## src/rtl/alu_result_serializer.sv

```systemverilog
// Serializes ALU result/status words into framed bit streams (start, status, result, odd parity, stop).
// A one-word holding register lets the ALU post the next word while the current frame is shifting out.
module alu_result_serializer #(
  parameter int M            = 32,
  parameter int CLKS_PER_BIT = 4
) (
  input  logic         clk,
  input  logic         i_reset,
  input  logic         i_valid,
  input  logic [M-1:0] i_result,
  input  logic [3:0]   i_status,
  output logic         o_ready,
  output logic         o_sout,
  output logic         o_busy,
  output logic         o_frame_done
);

  localparam int BW = (CLKS_PER_BIT > 1) ? $clog2(CLKS_PER_BIT) : 1;
  localparam int CW = $clog2(M + 4);
  localparam logic [BW-1:0] BAUD_LAST = BW'(CLKS_PER_BIT - 1);
  localparam logic [CW-1:0] BIT_LAST  = CW'(M + 3);

  typedef enum logic [2:0] {IDLE, START, DATA, PARITY, STOP} state_t;

  state_t        state, state_n;
  logic [M+3:0]  hold_data;
  logic          hold_par;
  logic          hold_full;
  logic [M+3:0]  shift_reg, shift_n;
  logic          par_reg, par_n;
  logic [BW-1:0] baud_cnt, baud_n;
  logic [CW-1:0] bit_cnt, bit_n;
  logic          sout_n, done_n, busy_n;
  logic          load, accept, bit_end;

  // Accept and transfer are mutually exclusive: accept needs hold empty, transfer needs it full.
  assign accept  = i_valid && !hold_full;
  assign o_ready = !hold_full;
  assign bit_end = (baud_cnt == BAUD_LAST);

  always_ff @(posedge clk or posedge i_reset) begin
    if (i_reset) begin
      hold_data <= '0;
      hold_par  <= 1'b0;
      hold_full <= 1'b0;
    end else if (accept) begin
      hold_data <= {i_result, i_status};
      hold_par  <= ~^{i_status, i_result};
      hold_full <= 1'b1;
    end else if (load) begin
      hold_full <= 1'b0;
    end
  end

  always_ff @(posedge clk or posedge i_reset) begin
    if (i_reset) begin
      state        <= IDLE;
      shift_reg    <= '0;
      par_reg      <= 1'b0;
      baud_cnt     <= '0;
      bit_cnt      <= '0;
      o_sout       <= 1'b1;
      o_busy       <= 1'b0;
      o_frame_done <= 1'b0;
    end else begin
      state        <= state_n;
      shift_reg    <= shift_n;
      par_reg      <= par_n;
      baud_cnt     <= baud_n;
      bit_cnt      <= bit_n;
      o_sout       <= sout_n;
      o_busy       <= busy_n;
      o_frame_done <= done_n;
    end
  end

  // The line value is computed one cycle ahead so o_sout comes straight from a flop.
  always_comb begin
    state_n = state;
    shift_n = shift_reg;
    par_n   = par_reg;
    baud_n  = baud_cnt;
    bit_n   = bit_cnt;
    sout_n  = o_sout;
    done_n  = 1'b0;
    load    = 1'b0;
    case (state)
      IDLE: begin
        if (hold_full) begin
          state_n = START;
          load    = 1'b1;
          shift_n = hold_data;
          par_n   = hold_par;
          baud_n  = '0;
          sout_n  = 1'b0;
        end
      end
      START: begin
        if (bit_end) begin
          state_n = DATA;
          baud_n  = '0;
          bit_n   = '0;
          sout_n  = shift_reg[0];
        end else begin
          baud_n = baud_cnt + 1'b1;
        end
      end
      DATA: begin
        if (bit_end) begin
          baud_n = '0;
          if (bit_cnt == BIT_LAST) begin
            state_n = PARITY;
            bit_n   = '0;
            sout_n  = par_reg;
          end else begin
            bit_n   = bit_cnt + 1'b1;
            shift_n = shift_reg >> 1;
            sout_n  = shift_reg[1];
          end
        end else begin
          baud_n = baud_cnt + 1'b1;
        end
      end
      PARITY: begin
        if (bit_end) begin
          state_n = STOP;
          baud_n  = '0;
          sout_n  = 1'b1;
        end else begin
          baud_n = baud_cnt + 1'b1;
        end
      end
      STOP: begin
        if (bit_end) begin
          baud_n = '0;
          done_n = 1'b1;
          // A waiting word starts immediately, with no idle bit between frames.
          if (hold_full) begin
            state_n = START;
            load    = 1'b1;
            shift_n = hold_data;
            par_n   = hold_par;
            sout_n  = 1'b0;
          end else begin
            state_n = IDLE;
            sout_n  = 1'b1;
          end
        end else begin
          baud_n = baud_cnt + 1'b1;
        end
      end
      default: begin
        state_n = IDLE;
        sout_n  = 1'b1;
      end
    endcase
    busy_n = (state_n != IDLE);
  end

endmodule

```

## config.mk

```make
export PLATFORM = asap7
export DESIGN_NAME = alu_result_serializer
export DESIGN_NICKNAME = d
export VERILOG_FILES = /design/src/rtl/alu_result_serializer.sv
export SDC_FILE = /design/constraint.sdc
export NUM_CORES = 1
export LEC_CHECK = 0
export ABC_AREA = 1
export ABC_CLOCK_PERIOD_IN_PS = 780
export BUFFER_PORTS_ARGS = -buffer_cell BUFx2_ASAP7_75t_R
export CAP_MARGIN = 5
export CELL_PAD_IN_SITES_DETAIL_PLACEMENT = 1
export CELL_PAD_IN_SITES_GLOBAL_PLACEMENT = 1
export CORE_MARGIN = 1.2
export CORE_UTILIZATION = 35
export CORNER = TC
export CTS_BUF_LIST = BUFx4_ASAP7_75t_R BUFx8_ASAP7_75t_R
export CTS_CLUSTER_DIAMETER = 40
export DETAILED_ROUTE_END_ITERATION = 10
export PLACE_DENSITY_LB_ADDON = 0.1
export REMOVE_ABC_BUFFERS = 1
export SLEW_MARGIN = 10
export SYNTH_ARGS = -nofsm -noshare
export SYNTH_HDL_FRONTEND = slang
export SYNTH_SLANG_ARGS = --single-unit
```

## constraint.sdc

```tcl
# times in ps, capacitances in fF
create_clock -name clk -period 780 [get_ports clk]
set_input_delay 117 -clock clk [delete_from_list [all_inputs] [get_ports clk]]
set_output_delay 117 -clock clk [all_outputs]
set_load 10 [all_outputs]
```

==> flow_summary_export.csv, run 1 <==
group,metric,value,unit
run_status,outcome,"finished clean",
sta,hold_viol_final,0,
sta,finalCritPeriodShare,62.7,%
cells_and_area,regArea,33.7,um2
sta,tns,0,ps
cells_and_area,num-fill-cells,1192,
placement,numPortBuffers,42,
clocking,clk_pin_slew,27,ps
clocking,cts_sinks,89,
drt,wl_per_cell,1.88,um
logic_synthesis,synth_xor_area_share,8.07,%
drt,dr_total_vias,4425,
logic_synthesis,ys_ff_latch,89,
cells_and_area,mostFrequentLayoutCells,"116 x AO21x1, 89 x DFFASRHQNx1, 89 x TIEHIx1",
sta,setup_violations,0,
grt,grt_usage,6.09,%
logic_synthesis,synthAdderAreaFrac,0,%
sta,slew_headroom,21.5,%
floorplanning,die_w,16.5,um
logic_synthesis,synth_comb_area_leader,"compound AO/OA/AOI/OAI gates",
logic_synthesis,yosys.area.top_type,"DFFASRHQNx1",
setup_path,setup.worst_path.start_class,"flip-flop",
setup_path,cp_data_arrival_time,549,ps
logic_synthesis,syn_area,69.6,um2
clocking,h-tree-depth,3,
placement,dp_slack,311,ps
logic_synthesis,yosys-top-cells-area,"DFFASRHQNx1 49%, AO21x1 15%, NOR2x1 11%",
setup_path,cp_slowest_cell,"DFFASRHQNx1",
floorplanning,rows,51,
clocking,cts_buffer_depth,2,
logic_synthesis,synth_compound_area_share,22.9,%
clocking,post-cts-setup-buffers,0,
sta,final-max-slew-violation-count,0,
sta,rsz0062_at_grt,"false",
cells_and_area,n_antenna_cell,0,
clocking,clkLatencyLatePin,66,ps
placement,gp_congestion,0.509,
drt,routed_wl,1.30,mm
clocking,cts_tree,"built",
logic_synthesis,yosys.area.top_type_share,48.5,%
setup_path,worstReg2RegStart,"state[0]$_DFF_PP0_",
setup_path,critPathMaxFanout,72,
cells_and_area,area_growth,14.0,%
clocking,cts-buffers-inserted,9,
hold_path,hp-start,"o_sout$_DFFE_PP1P_",
clocking,root_buffer,"BUFx4",
setup_path,critPathMaxStageDelay,117,ps
floorplanning,initial_utilization,36.0,%
pwr,p_per_area,8690,nW/um2
cells_and_area,final_core_util,41.0,%
hold_path,worstHoldPathType,"reg2reg",
logic_synthesis,synth_seq_area_share,48.5,%
logic_synthesis,async_flop_share,100,%
sta,tightestPinTransition,251,ps
pwr,ir_drop,0.00267,V
drt,drt_pass1_iterations,3,
sta,post-route-min-period,489,ps
drt,antenna_left,0,
floorplanning,ioPinCount,43,
logic_synthesis,yosys.area_share.simple,15.5,%
clocking,cts-hold-fix-buffers,0,
grt,grt_pass1_vias,4304,
grt,overflow,0,
sta,fin_ws,291,ps
grt,grt_start_max_net_pins,73,
clocking,post_cts_resized,0,
pwr,power_leakage,45.9,nW
setup_path,required,839,ps
floorplanning,die_h,16.5,um
logic_synthesis,avgSynthCellArea,0.150,um2
cells_and_area,multi_input_area,32.3,um2
sta,clock_skew,4.49,ps
sta,fmax,2.04,GHz
drt,vias_per_cell,6.39,
cells_and_area,fin_nets,624,
logic_synthesis,ys_warn_count,1,
cells_and_area,mostFrequentLayoutCell,"AO21x1",
setup_path,crit_start,"state[0]$_DFF_PP0_",
drt,drc_errors,0,
cells_and_area,drive_gt1_share,19.5,%
drt,drtIter0Drc,85,
floorplanning,dieArea,272,um2
logic_synthesis,syn-instance-count,464,
grt,grt_pass1_wl,2.11,mm
logic_synthesis,synth.lib_cells_used.distinct,26,
logic_synthesis,synthFlopType,"DFFASRHQNx1",
setup_path,crit_type,"reg2reg",
flow_run,max_cap_violations,0,
floorplanning,core_area,193,um2
placement,hpwl,886,um
setup_path,crit_path_end_kind,"flip-flop",
setup_path,cp_cell_sequence,"BUFx3 -> AND2x2 -> AND3x1 -> AO21x1 -> AOI21x1 -> BUFx3 -> NOR2x1 -> AO21x1",
layout make-up:
cell class | count | share of cell area [%]
Clock buffer | 10 | 1.38
Tie cell | 89 | 4.91
Multi-Input combinational cell | 320 | 40.8
Sequential cell | 89 | 42.6
Clock inverter | 6 | 0.497
Tap cell | 102 | 3.75
Timing Repair Buffer | 47 | 4.41
Inverter | 29 | 1.73
cells in the mapped netlist, types with 2 or more instances:
cell type    number
OAI21x1          36
BUFx6f            4
AO21x1          116
BUFx2            21
AOI21x1           3
AND3x1           14
AND2x2            5
NOR2x1           85
XNOR2x2           4
AOI211x1          2
OA21x2            6
NAND2x1           9
DFFASRHQNx1      89
XOR2x2           31
INVx1            27
OR3x1             2
report_power, final:
part / total, mW / internal (mW) / leakage, nW / switching [mW]
Clock: 0.0733 / 0.0275 / 1.70 / 0.0458
Combinational: 0.346 / 0.157 / 29.4 / 0.190
Sequential: 0.269 / 0.214 / 14.8 / 0.0556
Total: 0.689 / 0.398 / 45.9 / 0.291
critical path: cells and delay by family, from the launching register on:
| kind | cells | cell delay (ps) |
|---|---|---|
| AOI/OAI and AO/OA | 3 | 74 |
| buffers and inverters | 2 | 145 |
| DFF | 1 | 117 |
| and+or+nand+nor | 3 | 98 |
metal layers:
metal  global-route usage, %  up-vias  wire, um
M7                         0        -         0
M5                      2.25        0        48
M6                         0        0         0
M4                      1.42       37        62
M3                      11.9      119       634
M2                      14.3     2585       553
M1                         -     1684         -
final timing paths:
| kind | to | slack, ps | cells after the start |
|---|---|---|---|
| setup / recovery | shift_reg[27]$_DFFE_PP0P_ | 291 | 8 |
| hold / removal | o_sout$_DFFE_PP1P_ | 55 | 1 |
| setup reg to reg | shift_reg[27]$_DFFE_PP0P_ | 291 | 8 |
| hold reg to reg | o_sout$_DFFE_PP1P_ | 55 | 1 |
| max in group asynchronous | o_sout$_DFFE_PP1P_ | 561 | 3 |
| min in group asynchronous | hold_data[7]$_DFFE_PP0P_ | 70 | 2 |
through the flow:
step	cells	hold slack, ps	area, um2	total power [mW]
4_1_cts	692	55.7	79.3	0.695
2_1_floorplan	527	54.7	71.3	0.577
3_5_place_dp	676	56.9	77.8	0.622
3_3_place_gp	676	57.0	77.8	0.617
6_report	692	55.0	79.3	0.689
5_1_grt	692	56.5	79.3	0.722
kinds of logic after synthesis:
| group | Yosys count |
|---|---|
| other | 1 |
| AOI/OAI and AO/OA | 165 |
| xor gates and xnor gates | 35 |
| and+or+nand+nor | 120 |
| DFF | 89 |
| buffers and inverters | 54 |
Note: power is estimated with default switching activity, not from simulation.
==> run 2: changes to the inputs <==
--- a/config.mk
+++ b/config.mk
@@ -5,8 +5,8 @@
 export SDC_FILE = /design/constraint.sdc
 export NUM_CORES = 1
 export LEC_CHECK = 0
-export ABC_AREA = 1
-export ABC_CLOCK_PERIOD_IN_PS = 780
+export ABC_AREA = 0
+export ABC_CLOCK_PERIOD_IN_PS = 470
 export BUFFER_PORTS_ARGS = -buffer_cell BUFx2_ASAP7_75t_R
 export CAP_MARGIN = 5
 export CELL_PAD_IN_SITES_DETAIL_PLACEMENT = 1
==> constraint.sdc (replaced) <==
# times in ps, capacitances in fF
create_clock -name clk -period 470 [get_ports clk]
set_input_delay 70.5 -clock clk [delete_from_list [all_inputs] [get_ports clk]]
set_output_delay 70.5 -clock clk [all_outputs]
set_load 10 [all_outputs]
==> flow_summary_export.csv, run 2 <==
group,metric,value,unit
drt,dr_total_vias,4297,
clocking,post-cts-setup-buffers,0,
hold_path,worstHoldPathCells,2,
setup_path,required,519,ps
clocking,cts_buffer_depth,2,
pwr,p_per_area,14900,nW/um2
setup_path,crit_path_end_kind,"flip-flop",
logic_synthesis,synth.lib_cells_used.distinct,25,
setup_path,critPathMaxStageDelay,90,ps
sta,setup_violations,0,
placement,gp_congestion,0.535,
grt,grt_usage,5.92,%
drt,drtIter0Drc,88,
logic_synthesis,synth_seq_area_share,48.5,%
cells_and_area,mostFrequentLayoutCells,"89 x DFFASRHQNx1, 89 x TIEHIx1, 46 x NAND2x1",
sta,hold_viol_final,0,
placement,dp_slack,119,ps
sta,post-route-min-period,359,ps
sta,tightestPinTransition,204,ps
setup_path,cp_data_arrival_time,408,ps
sta,slew_headroom,36.2,%
pwr,p_switching,453,uW
floorplanning,die_h,16.5,um
logic_synthesis,synth_common_cells,"89 x DFFASRHQNx1, 46 x NAND2x1, 43 x AO21x1",
pwr,switching_share,37.9,%
pwr,pwr-share-seq,40.0,%
logic_synthesis,ys_ff_latch,89,
logic_synthesis,ys_warn_count,1,
setup_path,path_depth,7,
drt,vias_per_cell,6.34,
logic_synthesis,synthFlopType,"DFFASRHQNx1",
floorplanning,die_w,16.5,um
flow_run,max_cap_violations,0,
pwr,power.share.combinational,48.5,%
placement,numPortBuffers,42,
cells_and_area,n_antenna_cell,0,
cells_and_area,stdcell_count,678,
sta,final-max-slew-violation-count,0,
logic_synthesis,yosys.area.top_type,"DFFASRHQNx1",
drt,antenna_left,0,
setup_path,cp_cell_sequence,"INVx1 -> OR3x1 -> OR3x1 -> OR3x1 -> OR2x2 -> XNOR2x1 -> AND2x4",
clocking,cts-hold-fix-buffers,0,
sta,finalCritPeriodShare,76.5,%
floorplanning,dieArea,272,um2
logic_synthesis,avgSynthCellArea,0.155,um2
logic_synthesis,syn-instance-count,450,
logic_synthesis,syn_area,69.6,um2
cells_and_area,num-fill-cells,1140,
logic_synthesis,async_flop_share,100,%
sta,clock_skew,4.57,ps
floorplanning,ioPinCount,43,
floorplanning,rows,51,
grt,grt_pass1_wl,2.07,mm
logic_synthesis,yosys.area.top_type_share,48.5,%
clocking,cts_sinks,89,
clocking,clkLatencyLatePin,66,ps
cells_and_area,fin_nets,610,
floorplanning,initial_utilization,36.0,%
cells_and_area,drive_gt1_share,33.3,%
sta,rsz0062_at_grt,"false",
pwr,p_int,743,uW
run_status,outcome,"finished clean",
setup_path,crit_family,"simple AND/OR/NAND/NOR gates",
clocking,cts_tree,"built",
sta,fin_ws,111,ps
clocking,cts-buffers-inserted,9,
drt,routed_wl,1.25,mm
pwr,p_clk_share,11.5,%
hold_path,worstHoldPathType,"in2reg",
setup_path,cpMostUsedCell,"OR3x1",
grt,grt_pass1_vias,4283,
clocking,root_buffer,"BUFx4",
grt,overflow,0,
setup_path,critPathMaxFanout,11,
setup_path,r2r_cells,7,
placement,place_inst,662,
placement,hpwl,870,um
drt,drt_pass1_iterations,4,
setup_path,crit_type,"reg2reg",
sta,tns,0,ps
clocking,clk_pin_slew,28,ps
setup_path,cp_slowest_cell,"DFFASRHQNx1",
floorplanning,core_area,193,um2
sta,fmax,2.78,GHz
logic_synthesis,yosysMostFrequentCell,"DFFASRHQNx1",
logic_synthesis,yosys-top-cells-area,"DFFASRHQNx1 48%, XNOR2x2 7.4%, AOI21x1 6.2%",
setup_path,setup.worst_path.start_class,"flip-flop",
pwr,power_leakage,50.9,nW
drt,wl_per_cell,1.85,um
cells_and_area,area_growth,15.0,%
clocking,h-tree-depth,3,
clocking,post_cts_resized,0,
pwr,ir_drop,0.00280,V
drt,drc_errors,0,
grt,grt_start_max_net_pins,62,
setup_path,cp_num_buf_inv,1,
-- run 2: path summary, 6_finish.rpt --
| kind | from | end | slack, ps |
|---|---|---|---|
| max reg2reg | state[2]$_DFF_PP0_ | bit_cnt[5]$_DFFE_PP0P_ | 111 |
| min reg2reg | o_sout$_DFFE_PP1P_ | o_sout$_DFFE_PP1P_ | 70 |
| min | i_result[15] | hold_data[19]$_DFFE_PP0P_ | 25 |
| max | state[2]$_DFF_PP0_ | bit_cnt[5]$_DFFE_PP0P_ | 111 |
| min in group asynchronous | i_reset | hold_data[2]$_DFFE_PP0P_ | 40 |
| max in group asynchronous | i_reset | hold_data[17]$_DFFE_PP0P_ | 320 |
-- run 2: stage by stage --
step	cell area [um2]	utilization (%)	power [mW]	hold WS [ps]
4_1_cts	80.1	41.4	1.21	22.0
5_1_grt	80.1	41.4	1.25	18.9
3_3_place_gp	78.3	40.5	1.07	70.6
2_1_floorplan	71.3	-	0.996	70.9
6_report	80.1	41.4	1.20	25.3
3_5_place_dp	78.3	40.5	1.07	71.1
-- run 2: worst reg2reg max path: stages (launching register included) --
cell and delay [ps]:
DFFASRHQNx1 90, INVx1 49, OR3x1 52, OR3x1 45
OR3x1 41, OR2x2 31, XNOR2x1 14, AND2x4 21
-- run 2: power by group through the flow --
| stage | combinational (mW) | clock (mW) | sequential, mW |
|---|---|---|---|
| after floorplan | 0.519 | 0 | 0.477 |
| after global placement | 0.580 | 0 | 0.487 |
| after detailed placement | 0.585 | 0 | 0.488 |
| after CTS | 0.587 | 0.141 | 0.481 |
| after global routing | 0.615 | 0.148 | 0.487 |
| final | 0.580 | 0.137 | 0.479 |
-- run 2: metal layers --
metal  global-route usage [%]  up-vias  wire length (um)
M7                          0        -                 0
M1                          -     1624                 -
M3                       11.9      112               613
M2                       13.2     2520               531
M5                       2.34        0                53
M4                       1.52       41                54
M6                          0        0                 0
-- run 2: area by class of cell --
| cell class | instances | area (um2) | share of cell area [%] |
|---|---|---|---|
| Clock buffer | 12 | 1.44 | 1.80 |
| Clock inverter | 4 | 0.306 | 0.382 |
| Inverter | 13 | 0.598 | 0.747 |
| Multi-Input combinational cell | 319 | 33.1 | 41.3 |
| Sequential cell | 89 | 33.7 | 42.1 |
| Tap cell | 102 | 2.97 | 3.72 |
| Tie cell | 89 | 3.89 | 4.86 |
| Timing Repair Buffer | 50 | 4.05 | 5.06 |
-- run 2: cells by family (layout without fill, tap and decap cells) --
kind of cell,count (synthesis),count (layout),share of synthesized area (%)
other,1,89,0.0629
xor gates and xnor gates,40,40,9.30
buffers and inverters,41,79,3.96
AOI/OAI and AO/OA,132,132,19.5
DFF,89,89,48.5
and+or+nand+nor,147,147,18.7
==> run 3: changes to the inputs <==
--- a/config.mk
+++ b/config.mk
@@ -6,7 +6,7 @@
 export NUM_CORES = 1
 export LEC_CHECK = 0
 export ABC_AREA = 0
-export ABC_CLOCK_PERIOD_IN_PS = 470
+export ABC_CLOCK_PERIOD_IN_PS = 350
 export BUFFER_PORTS_ARGS = -buffer_cell BUFx2_ASAP7_75t_R
 export CAP_MARGIN = 5
 export CELL_PAD_IN_SITES_DETAIL_PLACEMENT = 1
==> constraint.sdc (replaced) <==
# times in ps, capacitances in fF
create_clock -name clk -period 350 [get_ports clk]
set_input_delay 52.5 -clock clk [delete_from_list [all_inputs] [get_ports clk]]
set_output_delay 52.5 -clock clk [all_outputs]
set_load 10 [all_outputs]
==> flow_summary_export.csv, run 3 (synthesis gave the netlist of run 2 again) <==
group,metric,value,unit
run_status,outcome,"finished clean",
drt,vias_per_cell,6.12,
pwr,p_clk_share,10.8,%
pwr,p_per_area,20000,nW/um2
floorplanning,ioPinCount,43,
placement,place_inst,667,
clocking,root_buffer,"BUFx4",
setup_path,cp_data_arrival_time,378,ps
setup_path,required,399,ps
grt,grt_pass1_wl,2.08,mm
grt,overflow,0,
cells_and_area,stdcell_count,684,
setup_path,cp_num_buf_inv,0,
drt,wl_per_cell,1.83,um
sta,fin_ws,20.7,ps
drt,drc_errors,0,
drt,drtIter0Drc,98,
clocking,cts_buffer_depth,2,
cells_and_area,drive_gt1_share,34.0,%
sta,tns,0,ps
drt,drt_pass1_iterations,3,
pwr,switching_share,38.4,%
setup_path,critPathMaxStageDelay,79,ps
pwr,finalPower,1.60,mW
clocking,post-cts-setup-buffers,0,
sta,finalCritPeriodShare,94.1,%
clocking,clkLatencyLatePin,66,ps
pwr,power_leakage,51.3,nW
sta,hold_viol_final,0,
sta,tightestPinTransition,156,ps
drt,dr_total_vias,4188,
sta,whs,6.87,ps
cells_and_area,n_antenna_cell,0,
floorplanning,core_area,193,um2
sta,slew_headroom,51.3,%
sta,clock_skew,4.60,ps
setup_path,r2r_cells,7,
floorplanning,dieArea,272,um2
setup_path,crit_family,"simple AND/OR/NAND/NOR gates",
placement,gp_congestion,0.516,
floorplanning,rows,51,
clocking,h-tree-depth,3,
pwr,p_switching,615,uW
pwr,power.share.combinational,49.9,%
clocking,cts_tree,"built",
placement,place_area,78.7,um2
sta,post-route-min-period,329,ps
pwr,pwr-share-seq,39.3,%
sta,fmax,3.04,GHz
setup_path,crit_type,"reg2reg",
sta,setup_violations,0,
drt,routed_wl,1.25,mm
placement,dp_slack,28.6,ps
clocking,clk_pin_slew,29,ps
clocking,cts-buffers-inserted,9,
cells_and_area,mostFrequentLayoutCells,"89 x DFFASRHQNx1, 89 x TIEHIx1, 46 x NAND2x1",
setup_path,r2r_end,"bit_cnt[5]$_DFFE_PP0P_",
setup_path,cp_slowest_cell,"DFFASRHQNx1",
cells_and_area,num-fill-cells,1163,
pwr,p_int,988,uW
sta,rsz0062_at_grt,"false",
setup_path,critPathMaxFanout,6,
floorplanning,initial_utilization,36.0,%
setup_path,worstReg2RegStart,"baud_cnt[0]$_DFFE_PP0P_",
floorplanning,die_w,16.5,um
pwr,ir_drop,0.00388,V
placement,numPortBuffers,42,
sta,final-max-slew-violation-count,0,
clocking,cts_sinks,89,
clocking,post_cts_resized,0,
cells_and_area,final_core_util,41.6,%
grt,grt_usage,5.99,%
grt,grt_start_max_net_pins,75,
grt,grt_pass1_vias,4235,
setup_path,setup.worst_path.start_class,"flip-flop",
placement,hpwl,862,um
cells_and_area,fin_nets,616,
hold_path,worstHoldPathType,"in2async",
cells_and_area,final_area,80.4,um2
drt,antenna_left,0,
flow_run,max_cap_violations,0,
setup_path,rrSetupSlack,21,ps
floorplanning,die_h,16.5,um
setup_path,crit_path_end_kind,"flip-flop",
clocking,cts-hold-fix-buffers,0,
setup_path,cp_cell_sequence,"OR2x2 -> OR3x1 -> OR3x1 -> OR3x1 -> OR2x2 -> XNOR2x1 -> AND2x4",
setup_path,cpMostUsedCell,"OR3x1",
cells_and_area,area_growth,15.5,%
## run 3: cell types whose count changed in the layout (fill, tap and decap cells not counted)
cell | previous run | this run
BUFx2 | 42 | 43
BUFx3 | 3 | 9
BUFx6f | 5 | 4
BUFx8 | 3 | 1
INVx2 | 1 | 0
INVx4 | 0 | 3
## run 3: layer usage
metal | vias to the layer above | track usage [%] | wire length, um | part of all wire [%]
M1 | 1636 | - | - | -
M2 | 2413 | 13.5 | 519 | 41
M3 | 98 | 12.0 | 627 | 50
M4 | 41 | 1.43 | 53 | 4.2
M5 | 0 | 2.35 | 51 | 4.1
M6 | 0 | 0 | 0 | 0
M7 | - | 0 | 0 | 0
## run 3: worst reg2reg max path, delay by kind of cell (launching register included)
family	cells	stage delay, ps
XOR/XNOR	1	14
flip-flops	1	79
AND/OR/NAND/NOR	6	219
## run 3: cell type report
cell class	instances	area, um2	area share [%]
Clock buffer	10	1.09	1.36
Tie cell	89	3.89	4.84
Sequential cell	89	33.7	42.0
Timing Repair Buffer	56	4.51	5.61
Inverter	13	0.598	0.744
Clock inverter	6	0.510	0.635
Tap cell	102	2.97	3.70
Multi-Input combinational cell	319	33.1	41.1
## run 3: power by group through the flow
stage                     logic [mW]  clock network (mW)  registers (mW)
after floorplan                0.697                   0           0.641
after global placement         0.799                   0           0.641
after detailed placement       0.804                   0           0.642
after CTS                      0.808               0.179           0.632
after global routing           0.849               0.188           0.641
final                          0.800               0.174           0.630
## run 3: how the worst max path moves through the flow
stage	slack (ps)	cells after the start	endpoint	startpoint
final	21	7	bit_cnt[5]$_DFFE_PP0P_	baud_cnt[0]$_DFFE_PP0P_
after global placement	35	7	bit_cnt[5]$_DFFE_PP0P_	baud_cnt[0]$_DFFE_PP0P_
after detailed placement	29	7	bit_cnt[5]$_DFFE_PP0P_	baud_cnt[0]$_DFFE_PP0P_
after floorplan	-124	2	hold_par$_DFFE_PP0P_	hold_full$_DFFE_PP0P_
after global routing	12	7	bit_cnt[5]$_DFFE_PP0P_	baud_cnt[0]$_DFFE_PP0P_
after CTS	22	7	bit_cnt[5]$_DFFE_PP0P_	baud_cnt[0]$_DFFE_PP0P_
